### src/rtl/trig_route_pkg.sv
// Shared encodings for the trigger router: source-combine modes and FSM states.
// The HOLDOFF state only exists when TRIG_ROUTE_HOLDOFF_EN is defined.
package trig_route_pkg;

   localparam logic [1:0] MODE_OR_LVL   = 2'd0;
   localparam logic [1:0] MODE_OR_EDGE  = 2'd1;
   localparam logic [1:0] MODE_AND_LVL  = 2'd2;
   localparam logic [1:0] MODE_AND_EDGE = 2'd3;

`ifdef TRIG_ROUTE_HOLDOFF_EN
   typedef enum logic [1:0] {
      ST_IDLE    = 2'd0,
      ST_FIRE    = 2'd1,
      ST_HOLDOFF = 2'd2
   } state_t;
`else
   typedef enum logic [1:0] {
      ST_IDLE = 2'd0,
      ST_FIRE = 2'd1
   } state_t;
`endif

   // Mode bit 0 selects edge behaviour, bit 1 selects the AND reduction.
   function automatic logic mode_is_edge(input logic [1:0] mode);
      return (mode == MODE_OR_EDGE) || (mode == MODE_AND_EDGE);
   endfunction

   function automatic logic mode_is_and(input logic [1:0] mode);
      return (mode == MODE_AND_LVL) || (mode == MODE_AND_EDGE);
   endfunction

endpackage

### src/rtl/trig_route_combine.sv
// Masks the trigger sources, forms the OR and AND reductions and detects rising
// edges of each against a register that resets high (no fire right after reset).
module trig_route_combine
   import trig_route_pkg::*;
#(
   parameter int pSOURCES = 4
) (
   input  logic                fe_clk,
   input  logic                reset,
   input  logic [pSOURCES-1:0] I_src,
   input  logic [pSOURCES-1:0] I_enable,
   input  logic [1:0]          I_mode,
   output logic                O_or_val,
   output logic                O_and_val,
   output logic                O_event
);

   logic or_val;
   logic and_val;
   logic or_edge;
   logic and_edge;
   logic or_prev_q, or_prev_d;
   logic and_prev_q, and_prev_d;

   always_comb begin
      or_val     = |(I_src & I_enable);
      // An empty mask would make the AND reduction vacuously true; force it low.
      and_val    = (|I_enable) & (&(I_src | ~I_enable));
      or_edge    = or_val & ~or_prev_q;
      and_edge   = and_val & ~and_prev_q;
      or_prev_d  = or_val;
      and_prev_d = and_val;
   end

   always_comb begin
      O_event = 1'b0;
      case (I_mode)
         MODE_OR_LVL:   O_event = or_val;
         MODE_OR_EDGE:  O_event = or_edge;
         MODE_AND_LVL:  O_event = and_val;
         MODE_AND_EDGE: O_event = and_edge;
         default:       O_event = 1'b0;
      endcase
   end

   always_ff @(posedge fe_clk or posedge reset) begin
      if (reset) begin
         or_prev_q  <= 1'b1;
         and_prev_q <= 1'b1;
      end else begin
         or_prev_q  <= or_prev_d;
         and_prev_q <= and_prev_d;
      end
   end

   assign O_or_val  = or_val;
   assign O_and_val = and_val;

endmodule

### src/rtl/trig_route_ctrl.sv
// Trigger router: combines masked sources, fires a registered trigger pulse, counts fires.
// Optional post-fire dead time is built only when TRIG_ROUTE_HOLDOFF_EN is defined.
module trig_route_ctrl
   import trig_route_pkg::*;
#(
   parameter int pSOURCES       = 4,
   parameter int pSTRETCH_WIDTH = 8,
   parameter int pHOLDOFF_WIDTH = 16,
   parameter int pCOUNT_WIDTH   = 16,
   parameter int pLED_BIT       = 22
) (
   input  logic                      fe_clk,
   input  logic                      reset,
   input  logic [pSOURCES-1:0]       I_src,
   input  logic [pSOURCES-1:0]       I_enable,
   input  logic [1:0]                I_mode,
   input  logic                      I_arm,
   input  logic                      I_oneshot,
   input  logic [pSTRETCH_WIDTH-1:0] I_stretch,
   input  logic [pHOLDOFF_WIDTH-1:0] I_holdoff,
   input  logic                      I_clear_count,
   output logic                      O_trig,
   output logic                      O_busy,
   output logic [pCOUNT_WIDTH-1:0]   O_trig_count,
   output logic                      O_led_alive,
   output logic [1:0]                O_dbg_state
);

   localparam logic [pSTRETCH_WIDTH-1:0] STRETCH_ONE = {{(pSTRETCH_WIDTH-1){1'b0}}, 1'b1};
   localparam logic [pCOUNT_WIDTH-1:0]   COUNT_ONE   = {{(pCOUNT_WIDTH-1){1'b0}}, 1'b1};
   localparam logic [pLED_BIT:0]         ACT_ONE     = {{pLED_BIT{1'b0}}, 1'b1};

   logic or_val;
   logic and_val;
   logic evt;
   logic level_val;
   logic fire_done;
   logic fire;

   state_t                    state_q, state_d;
   logic                      trig_q, trig_d;
   logic [1:0]                mode_q, mode_d;
   logic [pSTRETCH_WIDTH-1:0] stretch_q, stretch_d;
   logic                      spent_q, spent_d;
   logic [pCOUNT_WIDTH-1:0]   count_q, count_d;
   logic [pLED_BIT:0]         act_q, act_d;

`ifdef TRIG_ROUTE_HOLDOFF_EN
   localparam logic [pHOLDOFF_WIDTH-1:0] HOLD_ONE = {{(pHOLDOFF_WIDTH-1){1'b0}}, 1'b1};
   logic [pHOLDOFF_WIDTH-1:0] holdoff_q, holdoff_d;
`else
   logic unused_holdoff;
   assign unused_holdoff = ^I_holdoff;
`endif

   trig_route_combine #(
      .pSOURCES (pSOURCES)
   ) u_combine (
      .fe_clk    (fe_clk),
      .reset     (reset),
      .I_src     (I_src),
      .I_enable  (I_enable),
      .I_mode    (I_mode),
      .O_or_val  (or_val),
      .O_and_val (and_val),
      .O_event   (evt)
   );

   // FIRE decisions use the mode latched at entry, never the live I_mode.
   always_comb begin
      level_val = mode_is_and(mode_q) ? and_val : or_val;
      fire_done = mode_is_edge(mode_q) ? (stretch_q <= STRETCH_ONE) : ~level_val;
   end

   always_comb begin
      state_d   = state_q;
      trig_d    = trig_q;
      mode_d    = mode_q;
      stretch_d = stretch_q;
      fire      = 1'b0;
`ifdef TRIG_ROUTE_HOLDOFF_EN
      holdoff_d = holdoff_q;
`endif
      case (state_q)
         ST_IDLE: begin
            if (I_arm && evt && !spent_q) begin
               fire      = 1'b1;
               state_d   = ST_FIRE;
               trig_d    = 1'b1;
               mode_d    = I_mode;
               stretch_d = (I_stretch == '0) ? STRETCH_ONE : I_stretch;
            end
         end
         ST_FIRE: begin
            if (!I_arm) begin
               // Disarm aborts the pulse outright and skips any dead time.
               state_d = ST_IDLE;
               trig_d  = 1'b0;
            end else if (fire_done) begin
               trig_d = 1'b0;
`ifdef TRIG_ROUTE_HOLDOFF_EN
               if (I_holdoff != '0) begin
                  state_d   = ST_HOLDOFF;
                  holdoff_d = I_holdoff;
               end else begin
                  state_d = ST_IDLE;
               end
`else
               state_d = ST_IDLE;
`endif
            end else if (mode_is_edge(mode_q)) begin
               stretch_d = stretch_q - STRETCH_ONE;
            end
         end
`ifdef TRIG_ROUTE_HOLDOFF_EN
         ST_HOLDOFF: begin
            if (holdoff_q <= HOLD_ONE) begin
               state_d = ST_IDLE;
            end else begin
               holdoff_d = holdoff_q - HOLD_ONE;
            end
         end
`endif
         default: begin
            state_d = ST_IDLE;
            trig_d  = 1'b0;
         end
      endcase
   end

   always_comb begin
      count_d = count_q;
      if (I_clear_count) begin
         count_d = '0;
      end else if (fire && (count_q != '1)) begin
         count_d = count_q + COUNT_ONE;
      end

      spent_d = spent_q;
      if (!I_arm) begin
         spent_d = 1'b0;
      end else if (fire && I_oneshot) begin
         spent_d = 1'b1;
      end

      // Activity counter pauses while the trigger is high.
      act_d = trig_q ? act_q : (act_q + ACT_ONE);
   end

   always_ff @(posedge fe_clk or posedge reset) begin
      if (reset) begin
         state_q   <= ST_IDLE;
         trig_q    <= 1'b0;
         mode_q    <= MODE_OR_LVL;
         stretch_q <= '0;
         spent_q   <= 1'b0;
         count_q   <= '0;
         act_q     <= '0;
`ifdef TRIG_ROUTE_HOLDOFF_EN
         holdoff_q <= '0;
`endif
      end else begin
         state_q   <= state_d;
         trig_q    <= trig_d;
         mode_q    <= mode_d;
         stretch_q <= stretch_d;
         spent_q   <= spent_d;
         count_q   <= count_d;
         act_q     <= act_d;
`ifdef TRIG_ROUTE_HOLDOFF_EN
         holdoff_q <= holdoff_d;
`endif
      end
   end

   assign O_trig       = trig_q;
   assign O_trig_count = count_q;
   assign O_led_alive  = act_q[pLED_BIT];
   assign O_dbg_state  = state_q;
`ifdef TRIG_ROUTE_HOLDOFF_EN
   assign O_busy = (state_q != ST_IDLE);
`else
   assign O_busy = (state_q == ST_FIRE);
`endif

endmodule

### config.mk
export PLATFORM = ihp-sg13g2
export DESIGN_NAME = trig_route_ctrl
export DESIGN_NICKNAME = d
export VERILOG_FILES = /design/src/rtl/trig_route_pkg.sv /design/src/rtl/trig_route_combine.sv /design/src/rtl/trig_route_ctrl.sv
export SDC_FILE = /design/constraint.sdc
export NUM_CORES = 1
export LEC_CHECK = 0
export ABC_AREA = 1
export ABC_CLOCK_PERIOD_IN_PS = 2600
export BUFFER_PORTS_ARGS = -buffer_cell sg13g2_buf_2
export CAP_MARGIN = 40
export CORE_MARGIN = 20
export CORE_UTILIZATION = 51
export CTS_CLUSTER_DIAMETER = 30
export DETAILED_ROUTE_END_ITERATION = 8
export HOLD_SLACK_MARGIN = 0.1
export PLACE_DENSITY = 0.87
export SLEW_MARGIN = 40
export SYNTH_ARGS = -nofsm -noshare
export SYNTH_HDL_FRONTEND = slang
export SYNTH_HIERARCHICAL = 1
export SYNTH_SLANG_ARGS = --single-unit
### constraint.sdc
create_clock -name fe_clk -period 2.6 [get_ports fe_clk]
set_input_delay 0.13 -clock fe_clk [delete_from_list [all_inputs] [get_ports fe_clk]]
set_output_delay 0.13 -clock fe_clk [all_outputs]
set_load 0.01 [all_outputs]
==> flow_summary.toml <==
[status]
status = "completed"

[floorplanning]
dieArea_um2 = 19100
pin_count = 60
placementRows = 25
die_h_um = 138
nWellTaps = 0
start_util = 0.531
fp.dieW_um = 138
core_area_um2 = 9250

[sta]
skew_ns = 0.00324
fin_crit_sh = 0.720
fin_tns_setup_ns = 0
slew_headroom = 0.876
drv_fanout = 0
setup_slack_ns = 0.727
worstMarginPinSlew_ns = 0.311
max_freq_mhz = 534
slew_viol_final = 0
finalSetupViolCount = 0
rsz0062_at_grt = "no"
post-route-min-period_ns = 1.87
hold_viol_final = 0

[power_and_ir_drop]
cellLeakagePower_nw = 265
power_density_nw_per_um2 = 347
power.clock.fraction = 0.154
ir_drop_uv = 3430
p_int_mw = 1.53
switching_power_uw = 378
pwr-share-comb = 0.140
seqPwrFrac = 0.706
p_sw_frac = 0.198

[placement]
port_buffers = 42
place_inst = 369
post-place-ws_ns = 0.846
dp_hpwl_mm = 6.25
gp_congestion = 0.529

[clock_tree]
cts-buffers-inserted = 9
numClockSinks = 53
hold_buffers = 5
clk_path_buf_depth = 2
clock_latency_ns = 0.23
postCtsSetupBuffers = 0
cts-htree-levels = 3
ctsRootBufferMaster = "buf_4"
cts-resized-gates = 0
cts.reportedPaths.clkPinSlew_ns = 0.05
cts_tree = "done"

[grt]
grt_pass1_vias = 2217
grtUsageTotal = 0.0573
grt_antenna_before_repair = 0
grt_overflow = 0
grt_max_degree = 9
grt_pass1_wl_mm = 12.7

[synth]
synth.area.top_cells = "dfrbpq_1 (53%), nand2_1 (7.1%), inv_1 (5.6%)"
synth_ff_type = "dfrbpq_1"
yosysMostFrequentCell = "dfrbpq_1"
seq_area_frac_synth = 0.528
yosysWarnings = 4
synth_nets = 361
synthCells = 322
synth_top_area_frac = 0.528
yosys_register_bits = 53
synth.distinct_cells = 26
yosys-top-cells-count = "dfrbpq_1 (53), inv_1 (51), nand2_1 (48)"
yosysTopAreaCell = "dfrbpq_1"
syn_avg_cell_area_um2 = 15.3
netlist_area_um2 = 4920

[critical_path]
cp_max_fo = 8
critPathSlowestCell = "dlygate4sd3_1"
path_buf_inv = 3
crit_chain = "dlygate4sd3_1, buf_2, nor2b_1, nor2b_1, nand3_1, nand2_1, nand3_1, nor2_1, nand2_1, buf_1, nor2_1, a21oi_1, nor3_1"
cp_slowest_stage_delay_ns = 0.37
worst_ep_arrival_time_ns = 1.97
critPathRequiredTime_ns = 2.70
endpoint_kind = "flop"
rrSetupSlack_ns = 0.95
critPathLaunchType = "input port"
setup.worst_path.class = "input port to flop"
crit_family = "simple AND/OR/NAND/NOR gates"

[detailed_routing]
metal4_length_um = 327
wire_per_inst_um = 20.1
dr.pass1.iters = 4
wl_metal3_mm = 3.30
wl_metal2_mm = 4.12
routed-via-count = 2166
wl_mm = 7.75
post-route-drc-count = 0
vias_per_cell = 5.61
drt_iter0_markers = 86
ant_nets = 0

[finish]
drive_gt1_frac = 0.158
synthToLayoutAreaGrowth_pct = 12.1
antenna_cells = 0
layout.cells.non_filler = 386
fin_nets = 424
nFillCells = 470

[worst_hold_path]
hold_path.class = "input port to asynchronous set/reset pin"

[flow_run]
max_cap_violations = 0
## path summary, 6_finish.rpt
path / startpoint / to / cells past startpoint
worst max-delay path: I_mode[0] / O_trig_count[4] / 13
worst min-delay path: reset / u_combine/and_prev_q / 2
worst max register to register: u_combine/and_prev_q / O_trig_count[4] / 11
worst min register to register: act_q[6] / act_q[6] / 1
max in group asynchronous: reset / act_q[19] / 5
min in group fe_clk: I_stretch[3] / stretch_q[3] / 3
## area by class of cell
class | instances | area [um2] | share of cell area
Sequential cell | 53 | 2600 | 0.471
Multi-Input combinational cell | 207 | 1900 | 0.345
Timing Repair Buffer | 61 | 564 | 0.102
Inverter | 52 | 296 | 0.0537
Clock buffer | 9 | 131 | 0.0237
Clock inverter | 3 | 16.3 | 0.00296
Tie cell | 1 | 7.26 | 0.00132
## cells in the final DEF (no fill, tap or decap)
master	instances
tielo	1
xor2_1	5
nor3_1	15
nand3_1	12
nor3_2	3
nand2_1	48
xnor2_1	13
o21ai_1	21
a21o_1	2
nand2_2	5
nand4_1	7
buf_1	14
nor4_1	3
nor2b_2	1
inv_1	54
nor2_1	30
nor2b_1	14
and3_1	1
nand2b_1	2
a22oi_1	2
dlygate4sd3_1	5
buf_2	42
dfrbpq_1	53
inv_8	1
buf_4	9
a21oi_1	23
## through the flow
step | total power, mW | hold slack (ns) | utilization | cell area (um2)
2_1_floorplan | 1.56 | 0.209 | - | 4920
3_3_place_gp | 1.61 | 0.270 | 0.571 | 5280
3_5_place_dp | 1.62 | 0.275 | 0.571 | 5280
4_1_cts | 1.92 | 0.119 | 0.596 | 5510
5_1_grt | 1.99 | 0.122 | 0.596 | 5510
6_report | 1.91 | 0.129 | 0.596 | 5510
## cells by family after synthesis
family                    share of synthesized area
other                                       0.00148
DFF                                           0.528
buffers and inverters                        0.0834
xor gates and xnor gates                     0.0532
AOI/OAI and AO/OA                            0.0908
and+or+nand+nor                               0.243
## flip-flops by register name, indices dropped and copies added, names as in the netlist
register              flops
u_combine/or_prev_q       1
act_q                    23
u_combine/and_prev_q      1
mode_q                    2
O_trig                    1
O_trig_count             16
spent_q                   1
stretch_q                 8
## power groups by stage
stage,registers (mW),logic [mW],clock network (mW)
floorplan,1.35,0.210,0
global placement,1.36,0.252,0
detailed placement,1.36,0.260,0
CTS,1.35,0.268,0.305
global route,1.36,0.306,0.331
finish,1.35,0.267,0.295
## per-layer routing
layer   share of wire  up-vias  global-route usage
Metal4          0.042        0             0.00243
Metal2           0.53      929               0.147
Metal1              -     1192                   -
Metal5              0        -                   0
Metal3           0.43       45              0.0879
Power figures use the tool's default switching activity.
